===== src/rtl/timer_pkg.sv =====
// Shared types and constants for the two-digit countdown/count-up timer.
package timer_pkg;

    // Controller operating modes.
    typedef enum logic [1:0] {
        IDLE   = 2'd0,
        RUN    = 2'd1,
        PAUSED = 2'd2,
        DONE   = 2'd3
    } state_t;

    // Code the display decoder treats as "all segments off".
    localparam logic [7:0] BLANK_CODE = 8'd100;

    // Largest value a two-digit display can show.
    localparam logic [7:0] MAX_COUNT  = 8'd99;

    // Clamp an externally supplied value into the displayable range.
    function automatic logic [7:0] sat_count(input logic [7:0] value);
        return (value > MAX_COUNT) ? MAX_COUNT : value;
    endfunction

    // Value at which counting stops: 99 when counting up, 0 when counting down.
    function automatic logic [7:0] terminal_value(input logic up);
        return up ? MAX_COUNT : 8'd0;
    endfunction

endpackage


===== src/rtl/countdown99_ctrl_if.sv =====
// Control/status bundle between the timer controller and its user and display stage.
interface countdown99_ctrl_if;
    logic       start;
    logic       pause;
    logic       load;
    logic [7:0] load_value;
    logic       dir;
    logic       blank;
    logic [7:0] data;
    logic       signal_out;
    logic       running;

    // Side that issues commands and watches the display value.
    modport master (
        output start, pause, load, load_value, dir, blank,
        input  data, signal_out, running
    );

    // The timer controller itself.
    modport slave (
        input  start, pause, load, load_value, dir, blank,
        output data, signal_out, running
    );
endinterface


===== src/rtl/countdown99_ctrl_prescaler.sv =====
// Divides the system clock down to one count step every TICK_DIV enabled cycles.
module tick_prescaler #(
    parameter int TICK_DIV = 50_000_000
) (
    input  logic clk,
    input  logic reset,
    input  logic enable,
    input  logic clear,
    output logic tick
);
    localparam int W = (TICK_DIV > 1) ? $clog2(TICK_DIV) : 1;
    localparam logic [W-1:0] LAST = W'(TICK_DIV - 1);

    logic [W-1:0] count;

    // Advance only while enabled so a paused timer resumes mid-period; clear restarts the period.
    always_ff @(posedge clk) begin
        if (reset || clear) begin
            count <= '0;
        end else if (enable) begin
            count <= (count == LAST) ? '0 : count + W'(1);
        end
    end

    assign tick = enable && (count == LAST);
endmodule


===== src/rtl/countdown99_ctrl.sv =====
// 0..99 timer controller feeding a two-digit 7-segment decoder with a value and a done flag.
module countdown99_ctrl
    import timer_pkg::*;
#(
    parameter int TICK_DIV    = 50_000_000,
    parameter int START_VALUE = 99
) (
    input logic clk,
    input logic reset,
    countdown99_ctrl_if.slave bus
);
    localparam logic [7:0] START_COUNT = 8'(START_VALUE);

    state_t     state;
    logic [7:0] count;
    logic       dir_q;
    logic [7:0] data_q;
    logic       signal_q;
    logic       running_q;

    logic       tick;
    logic       pre_enable;
    logic       pre_clear;
    logic [7:0] restart_count;
    logic [7:0] step_count;

    // The period only advances in RUN on cycles with no command that leaves RUN;
    // a fresh start from IDLE/DONE or a load begins a new full period.
    assign pre_enable    = (state == RUN) && !bus.load && !bus.pause;
    assign pre_clear     = bus.load || (bus.start && (state == IDLE || state == DONE));
    assign restart_count = bus.dir ? 8'd0 : START_COUNT;
    assign step_count    = dir_q ? count + 8'd1 : count - 8'd1;

    tick_prescaler #(
        .TICK_DIV (TICK_DIV)
    ) u_prescaler (
        .clk    (clk),
        .reset  (reset),
        .enable (pre_enable),
        .clear  (pre_clear),
        .tick   (tick)
    );

    // Mode FSM and count register, plus the registered display outputs that trail them by one cycle.
    always_ff @(posedge clk) begin
        if (reset) begin
            state     <= IDLE;
            count     <= START_COUNT;
            dir_q     <= 1'b0;
            data_q    <= START_COUNT;
            signal_q  <= 1'b0;
            running_q <= 1'b0;
        end else begin
            data_q    <= bus.blank ? BLANK_CODE : count;
            signal_q  <= (state == DONE);
            running_q <= (state == RUN);

            if (bus.load) begin
                count <= sat_count(bus.load_value);
                state <= IDLE;
            end else if (bus.start && state != RUN) begin
                unique case (state)
                    IDLE: begin
                        dir_q <= bus.dir;
                        state <= (count == terminal_value(bus.dir)) ? DONE : RUN;
                    end
                    DONE: begin
                        dir_q <= bus.dir;
                        count <= restart_count;
                        state <= (restart_count == terminal_value(bus.dir)) ? DONE : RUN;
                    end
                    PAUSED: state <= RUN;
                    default: state <= state;
                endcase
            end else if (bus.pause && state == RUN) begin
                state <= PAUSED;
            end else if (bus.pause && state == PAUSED) begin
                state <= RUN;
            end else if (state == RUN && tick) begin
                if (count == terminal_value(dir_q)) begin
                    state <= DONE;
                end else begin
                    count <= step_count;
                    if (step_count == terminal_value(dir_q)) begin
                        state <= DONE;
                    end
                end
            end
        end
    end

    assign bus.data       = data_q;
    assign bus.signal_out = signal_q;
    assign bus.running    = running_q;
endmodule


===== src/flat_wrapper.sv =====
// flat-port wrapper written by rule: the top's interface ports become plain ports
module countdown99_ctrl_flat import timer_pkg::*;
#(
    parameter int TICK_DIV    = 50_000_000,
    parameter int START_VALUE = 99
)
  (clk, reset, bus_start, bus_pause, bus_load, bus_load_value, bus_dir, bus_blank, bus_data, bus_signal_out, bus_running);
  countdown99_ctrl_if bus_i ();
  input logic clk;
  input logic reset;
  input wire logic [$bits(bus_i.start)-1:0] bus_start;
  input wire logic [$bits(bus_i.pause)-1:0] bus_pause;
  input wire logic [$bits(bus_i.load)-1:0] bus_load;
  input wire logic [$bits(bus_i.load_value)-1:0] bus_load_value;
  input wire logic [$bits(bus_i.dir)-1:0] bus_dir;
  input wire logic [$bits(bus_i.blank)-1:0] bus_blank;
  output wire logic [$bits(bus_i.data)-1:0] bus_data;
  output wire logic [$bits(bus_i.signal_out)-1:0] bus_signal_out;
  output wire logic [$bits(bus_i.running)-1:0] bus_running;
  assign bus_i.start = bus_start;
  assign bus_i.pause = bus_pause;
  assign bus_i.load = bus_load;
  assign bus_i.load_value = bus_load_value;
  assign bus_i.dir = bus_dir;
  assign bus_i.blank = bus_blank;
  assign bus_data = bus_i.data;
  assign bus_signal_out = bus_i.signal_out;
  assign bus_running = bus_i.running;
  countdown99_ctrl #(.TICK_DIV(TICK_DIV), .START_VALUE(START_VALUE)) u_core (.clk(clk), .reset(reset), .bus(bus_i));
endmodule

===== config.mk =====
export PLATFORM = ihp-sg13g2
export DESIGN_NAME = countdown99_ctrl_flat
export DESIGN_NICKNAME = d
export VERILOG_FILES = /design/src/rtl/timer_pkg.sv /design/src/rtl/countdown99_ctrl_if.sv /design/src/rtl/countdown99_ctrl_prescaler.sv /design/src/rtl/countdown99_ctrl.sv /design/src/flat_wrapper.sv
export SDC_FILE = /design/constraint.sdc
export NUM_CORES = 1
export LEC_CHECK = 0
export BUFFER_PORTS_ARGS = -buffer_cell sg13g2_buf_4
export CAP_MARGIN = 30
export CORE_ASPECT_RATIO = 0.6
export CORE_MARGIN = 25
export CORE_UTILIZATION = 40
export CTS_CLUSTER_SIZE = 7
export DETAILED_ROUTE_END_ITERATION = 6
export HOLD_SLACK_MARGIN = 0.15
export PLACE_DENSITY = 0.67
export SLEW_MARGIN = 20
export SYNTH_ARGS = -nofsm -noshare
export SYNTH_HDL_FRONTEND = slang
export SYNTH_SLANG_ARGS = --single-unit

===== constraint.sdc =====
create_clock -name clk -period 2.6 [get_ports clk]
set_input_delay 0.52 -clock clk [delete_from_list [all_inputs] [get_ports clk]]
set_output_delay 0.52 -clock clk [all_outputs]
set_load 0.02 [all_outputs]

=== After elaboration in Yosys (flattened, before gate mapping) ===
Cells that the tools add are included.

* $add $sub $neg: 3
* $lt $le $gt $ge: 1
* Equal/unequal tests: 14
* Mux-type cells: 23
* Bitwise operators: 1
* Reductions and logical operators: 23

{| class="wikitable"
|+ Operators by type and width
! kind !! number
|-
| $mux 8 || 9
|-
| $add 26x1->26 const B || 1
|-
| $eq 26x26->1 const B || 1
|-
| $mux 26 || 1
|-
| $mux 7 || 3
|-
| $eq 8x7->1 || 2
|-
| $eq 8x8->1 || 2
|-
| $mux 2 || 8
|-
| $ne 3x2->1 const B || 4
|-
| $add 8x1->8 const B || 1
|-
| $gt 8x7->1 const B || 1
|-
| $logic_and 1x1->1 || 8
|-
| $sub 8x1->8 const B || 1
|-
| $pmux 2 s3 || 1
|-
| $reduce_and 3->1 || 2
|-
| $reduce_or 2->1 || 3
|-
| $reduce_and 5->1 || 1
|-
| $reduce_bool 5->1 || 1
|-
| $eq 2x2->1 const B || 2
|-
| $ne 4x2->1 const B || 1
|-
| $reduce_bool 4->1 || 1
|-
| $logic_or 1x1->1 || 3
|-
| $mux 3 || 1
|-
| $reduce_bool 3->1 || 1
|-
| other kinds (5) || 6
|}

* Register bits: 47
* Bits of input ports: 15
* Logic and storage cells: 73

=== Longest topological paths before layout ===
Gate-level depths: netlist of run 1.

* Depth after elaboration: 10
* Depth in mapped cells: 9
* Gate-level depth less buffers: 6

=== By module ===
Synthesis of run 1 repeated with hierarchy kept, for this count alone.

* Cell total of the unflattened synthesis: 304
* Area, all modules: 4,978.5 µm²

{| class="wikitable"
|+ Modules (own cells, without submodules)
! module !! times used !! cells an instance !! area each (µm²)
|-
| countdown99_ctrl || 1 || 159 || 2,514.5
|-
| tick_prescaler || 1 || 145 || 2,464.0
|}

=== Worst setup path after synthesis of run 1 ===
No wires, ideal clock.

* Path type: input-to-reg
* Start: input port bus_load
* End: register u_core.count[1]
* Setup time: 0.117 ns
* Data arrival time: 1.465 ns
* Path slack: 1.018 ns
* Stages: 7
* Buffers on the path: 1
* Cells stage by stage: nor2_2 -> and4_1 -> buf_8 -> nand4_1 -> o21ai_1 -> or2_1 -> a21o_1

* Word-level cells in the longest chain between the ends: 7
* Elaborated cells between the ends (all ways): 12
* Classes of those cells: eq/ne (4); mux (1); reduce/logical (7)

{| class="wikitable"
|+ RTL lines
! item !! RTL line !! source
|-
| start, declared || flat_wrapper.sv:13 || <nowiki>input wire logic [$bits(bus_i.load)-1:0] bus_load;</nowiki>
|-
| $logic_not 1->1 || countdown99_ctrl.sv:29 || <nowiki>assign pre_enable = (state == RUN) && !bus.load && !bus.pause;</nowiki>
|-
| $logic_and 1x1->1 (2 in a row) || countdown99_ctrl.sv:29 ||
|-
| $logic_and 1x1->1 || countdown99_ctrl_prescaler.sv:25 || <nowiki>assign tick = enable && (count == LAST);</nowiki>
|-
| $logic_and 1x1->1 || countdown99_ctrl.sv:79 || <nowiki>end else if (state == RUN && tick) begin</nowiki>
|-
| $reduce_bool 3->1 (no source line) || -- ||
|-
| $reduce_and 5->1 (no source line) || -- ||
|-
| end signal, assigned || countdown99_ctrl.sv:59 || <nowiki>count <= sat_count(bus.load_value);</nowiki>
|-
| end signal, assigned || countdown99_ctrl.sv:69 || <nowiki>count <= restart_count;</nowiki>
|-
| end signal, assigned || countdown99_ctrl.sv:83 || <nowiki>count <= step_count;</nowiki>
|-
| end, declared || countdown99_ctrl.sv:15 || <nowiki>logic [7:0] count;</nowiki>
|}

Several ways; a longest one is shown, not always the timed one.
A chain may end at the register's enable or synchronous reset.

=== Worst setup path after layout of run 1 ===
Ends and elaborated chain as after synthesis.

==> results of run 1 <==
==> routing by layer <==
layer | track usage, % | up-vias | part of all wire (%) | routed length [um]
Metal3 | 9.270 | 44 | 55 | 5074
Metal5 | 0 | - | 0.36 | 33
Metal2 | 9.450 | 1028 | 43 | 3930
Metal1 | - | 1275 | - | -
Metal4 | 0 | 4 | 1.8 | 164
==> cells in the final DEF (no fill, tap or decap), types with 4 or more instances in the layout <==
cell,count
inv_1,13
nand2_1,26
nand4_1,16
nor4_1,4
or2_1,4
tiehi,47
and2_1,13
xnor2_1,14
a221oi_1,5
buf_4,24
nor3_1,14
buf_8,9
a21o_1,6
nor2b_1,8
a21oi_1,20
xor2_1,14
o21ai_1,14
nor2_1,41
nand2b_1,11
dfrbpq_1,47
a22oi_1,6
nand3_1,16
buf_1,11
==> power breakdown <==
group | internal [mW] | total (mW) | switching, mW
Clock | 0.255 | 0.440 | 0.184
Sequential | 0.983 | 0.993 | 0.0103
Combinational | 0.0442 | 0.108 | 0.0636
==> worst max-delay path by stage <==
stage / from / cells past startpoint / end / slack (ps)
finish: bus_load / 7 / u_core.count[1]$_SDFFE_PP1P_ / 820
global placement: bus_load / 7 / u_core.count[1]$_SDFFE_PP1P_ / 730
detailed placement: bus_load / 7 / u_core.count[1]$_SDFFE_PP1P_ / 650
floorplan: bus_load / 7 / u_core.count[1]$_SDFFE_PP1P_ / 1020
CTS: bus_load / 7 / u_core.count[1]$_SDFFE_PP1P_ / 840
global route: u_core.u_prescaler.count[22]$_SDFFE_PP0P_ / 6 / u_core.count[1]$_SDFFE_PP1P_ / 750
==> per-stage QoR <==
step                      hold slack (ps)  std cells  worst slack (ps)  area, um^2  utilization [%]
after floorplan                     286.5        369              1018        5369                -
final                               324.5        402             822.5        5871            49.03
after global routing                354.6        402             749.1        5871            49.03
after CTS                           331.2        402             840.4        5871            49.03
after global placement              315.6        392             730.5        5654            47.21
after detailed placement            321.3        392             651.8        5654            47.21
==> final cells by class <==
type,count,area [um^2]
tie,47,341.1
clock inverter,1,5.443
multi-input combinational,251,2517
fill,722,6104
timing repair buffer,35,428.2
sequential,47,2302
clock buffer,9,212.3
inverter,12,65.32
==> cells by family (layout without fill, tap and decap cells) <==
| group | Yosys count | count (layout) | share of synthesized area (%) |
|---|---|---|---|
| other | 1 | 47 | 0.1442 |
| multiplexers | 1 | 1 | 0.3604 |
| flip-flops | 47 | 47 | 45.73 |
| AND/OR/NAND/NOR | 171 | 171 | 31.17 |
| XOR/XNOR | 28 | 28 | 8.072 |
| buffers and inverters | 24 | 57 | 4.144 |
| AO/OA/AOI/OAI | 51 | 51 | 10.37 |
==> sequential cells by signal (all words and copies together) (netlist names) <==
signal and flops:
u_core.bus.data 8, u_core.bus.running 1, u_core.state 2, u_core.dir_q 1, u_core.u_prescaler.count 26, u_core.count 8
u_core.bus.signal_out 1
==> critical path, cell delays in order <==
cell and delay [ps]:
buf_4 80, nor2_2 100, and4_1 250, nand4_1 220, o21ai_1 420, or2_1 160
a21o_1 100
==> results_dict.tcl, run 1 <==
set metrics [dict create \
    port_buffers 24 \
    synth_area_um2 5035 \
    grt_max_degree 9 \
    syn_to_final_growth_pct 16.61 \
    drc 0 \
    power.total_mw 1.541 \
    clk_latency_ps 180 \
    ys_warn_count 1 \
    maxCapViolations 0 \
    die_x_um 194.8 \
    dr.pass1.iters 4 \
    die_area_um2 26670 \
    yosysMostFrequentCell "dfrbpq_1" \
    rr_worst_depth 6 \
    avgViaCountPerCell 5.848 \
    setup_viol_count_final 0 \
    cts_tree "done" \
    routabilityCongestion 0.4781 \
    reg2reg_from "u_core.u_prescaler.count[22]$_SDFFE_PP0P_" \
    start_util_pct 42.05 \
    cts_buffers 9 \
    ys_ff_latch 47 \
    place_hpwl_um 7378 \
    maxSlewHeadroom_pct 83.38 \
    grt_pass1_vias 2407 \
    synthFlopType "dfrbpq_1" \
    drt_iter0_markers 105 \
    synthCells 323 \
    power.density_nw_per_um2 262.4 \
    hp-start "u_core.u_prescaler.count[23]$_SDFFE_PP0P_" \
    vdd_drop_max_v 0.002580 \
    min_period_ps 1777 \
    grt_usage_pct 4.691 \
    drv_slew 0 \
    start_kind "input pin" \
    clk_pin_slew_ps 30 \
    synth.area.top_cells "dfrbpq_1 (46%), nor2_1 (5.9%), xnor2_1 (4.0%), xor2_1 (4.0%), nand2_1 (3.7%)" \
    r2r_slack_ps 850 \
    cts_resized 0 \
    grt_overflow 0 \
    clock-sinks 47 \
    routed_wl_um 9203 \
    coreArea_um2 11980 \
    cts-root-buf "buf_8" \
    cts_buffer_depth 2 \
    htree_levels 3 \
    synthDistinctLibCells 34 \
    path_class "input pin to register" \
    diodes 0 \
    grt_antenna_before_repair 0 \
    dr_total_vias 2351 \
    cp_data_required_time_ps 2660 \
    worstPathArrival_ps 1840 \
    post_synth.cell_area_avg_um2 15.59 \
    cts_hold_buf 0 \
    worst_pin_slew_ps 416.7 \
    tap_cells 0 \
    rsz0062_at_grt "false" \
    drv_fanout 0 \
    postCtsSetupRepairBufs 0 \
    ys_seq_area_share_pct 45.73 \
    final.period_utilization_pct 68.37 \
    grt_pass1_wl_um 14340 \
    rr_endpoint "u_core.count[1]$_SDFFE_PP1P_" \
    finalHoldViolCount 0 \
    yosysTopAreaCell "dfrbpq_1" \
    critPathCaptureType "register" \
    min_delay_path_depth 2 \
    nNetsFinal 418 \
    leakagePower_nw 402.6 \
    dieHeight_um 136.9 \
    worstPathMaxFanout 8 \
    drive_gt1_share_pct 10.20 \
    io_pins 25 \
    holdPathEnd "u_core.u_prescaler.count[23]$_SDFFE_PP0P_" \
    synth_top_cell_area_share_pct 45.73 \
    skew_ps 4.446 \
    fmax_mhz 562.6 \
    finalSetupTns_ps 0 \
    row_count 22 \
    status "complete, no violations" \
    yosys-top-cells-count "dfrbpq_1 (47), nor2_1 (41), nand2_1 (26)" \
    hold_class "register to register" \
    wl_per_cell_um 22.89 \
    ant_nets 0 \
]
Power figures use the tool's default switching activity.
==> run 2: changes to the inputs <==
clock period = 1.75 ns   (was 2.6 ns; I/O delays follow)
==> run 2 against run 1 <==
  * Sequential power grew 49%
  * First-iteration DRC count shrank 7.6%
  * Sequential cell count is the same
  * Critical path depth is the same
  * Worst setup slack lost 590 ps
  * Highest routed layer is now Metal4
  * Power grew 49%
  * Largest cell class unchanged
  * Worst hold slack lost 0.62 ps
  * Cell count grew 2.0%
  * Clock skew is essentially flat
  * Die area is the same
  * Sequential share of layout area shrank 0.38 points
==> results_dict.tcl, run 2 (synthesized netlist as in run 1, its figures left out) <==
set metrics [dict create \
    coreArea_um2 11980 \
    crit_top_cell "nand4_1" \
    path_class "register to register" \
    dr.pass1.iters 4 \
    routed_wl_um 9554 \
    grt_overflow 0 \
    final.hold.worst_slack_ps 323.9 \
    fmax_mhz 659.9 \
    wl_per_cell_um 23.30 \
    worst_pin_slew_ps 348.0 \
    status "complete, no violations" \
    finalSetupTns_ps 0 \
    start_util_pct 42.05 \
    finalHoldViolCount 0 \
    tap_cells 0 \
    cts_buffers 9 \
    worstPathArrival_ps 1570 \
    cp_data_required_time_ps 1810 \
    cts-root-buf "buf_8" \
    cts_resized 0 \
    drv_slew 0 \
    vdd_drop_max_v 0.003090 \
    final.period_utilization_pct 86.59 \
    hold_class "register to register" \
    diodes 0 \
    maxCapViolations 0 \
    htree_levels 3 \
    largest_reg_flops 26 \
    cts_hold_buf 0 \
    top_register "u_core.u_prescaler.count" \
    drc 0 \
    syn_to_final_growth_pct 17.77 \
    drive_gt1_share_pct 10.00 \
    grt_pass1_vias 2609 \
    routabilityCongestion 0.4824 \
    ant_nets 0 \
    nNetsFinal 426 \
    grt_max_degree 9 \
    dr_total_vias 2366 \
    setup_viol_count_final 0 \
    grt_antenna_before_repair 0 \
    leakagePower_nw 401.1 \
    drv_fanout 0 \
    die_area_um2 26670 \
    critPathCaptureType "register" \
    drt_iter0_markers 97 \
    critPathMaxStageDelay_ps 220 \
    layout_common_cells "dfrbpq_1 (47), tiehi (47), nor2_1 (41), nand2_1 (26), buf_4 (24)" \
    skew_ps 3.949 \
    place_hpwl_um 7650 \
    maxSlewHeadroom_pct 86.12 \
    clk_latency_ps 170 \
    avgViaCountPerCell 5.771 \
    io_pins 25 \
    row_count 22 \
    cts_buffer_depth 2 \
    slowest_stage "nand4_1" \
    cp_cell_sequence "nand4_1, nor4_2, nand4_1, o21ai_1, buf_1, or2_1, a21o_1" \
    worstPathMaxFanout 7 \
    grt_pass1_wl_um 15520 \
    clock-sinks 47 \
    cts_tree "done" \
    rsz0062_at_grt "false" \
    clk_pin_slew_ps 30 \
    min_period_ps 1515 \
    power.density_nw_per_um2 386.4 \
    postCtsSetupRepairBufs 0 \
    grt_usage_pct 4.909 \
    die_x_um 194.8 \
    port_buffers 24 \
    start_kind "register" \
    dieHeight_um 136.9 \
]
run 2: changes by cell type in the layout (fill, tap and decap cells not counted), sizes merged:
cell / change
buf: +8
run 2: worst paths after layout:
path / start / endpoint / slack [ps] / cells after the start
min reg2reg: u_core.count[7]$_SDFFE_PP0P_ / u_core.bus.data[7]$_SDFF_PP0_ / 320 / 1
min: u_core.count[7]$_SDFFE_PP0P_ / u_core.bus.data[7]$_SDFF_PP0_ / 320 / 1
max reg2reg: u_core.u_prescaler.count[22]$_SDFFE_PP0P_ / u_core.count[1]$_SDFFE_PP1P_ / 230 / 7
max: u_core.u_prescaler.count[22]$_SDFFE_PP0P_ / u_core.count[1]$_SDFFE_PP1P_ / 230 / 7
run 2: stage by stage:
| stage | setup slack, ps | power (mW) | util [%] | instance area (um^2) | instances |
|---|---|---|---|---|---|
| after CTS | 232.7 | 2.308 | 49.52 | 5929 | 410 |
| final | 234.6 | 2.291 | 49.52 | 5929 | 410 |
| after detailed placement | 148.5 | 1.650 | 47.70 | 5712 | 400 |
| after global placement | 188.9 | 1.649 | 47.70 | 5712 | 400 |
| after floorplan | 338.2 | 1.589 | - | 5369 | 369 |
| after global routing | 104.4 | 2.372 | 49.52 | 5929 | 410 |
run 2: layout make-up:
class                      count  area, um^2
fill                         712        6046
multi-input combinational    251        2517
sequential                    47        2302
timing repair buffer          43       486.3
tie                           47       341.1
clock buffer                   9       212.3
inverter                      12       65.32
clock inverter                 1       5.443
run 2: report_power, final:
part	switching [mW]	internal (mW)	total (mW)
registers	0.0150	1.46	1.48
clock network	0.269	0.380	0.649
logic	0.0993	0.0678	0.167
run 2: critical path: cells and delay by family (launching register included):
| family | cells | cell delay [ps] |
|---|---|---|
| DFF | 1 | 210 |
| and+or+nand+nor | 4 | 770 |
| buffers and inverters | 1 | 190 |
| AOI/OAI and AO/OA | 2 | 220 |
run 2: routing by layer:
layer / routed length, um / global-route usage, % / part of all wire, %
Metal2: 4352 / 9.629 / 46
Metal3: 5100 / 9.906 / 53
Metal4: 101 / 0 / 1.1
Metal5: 0 / 0 / 0
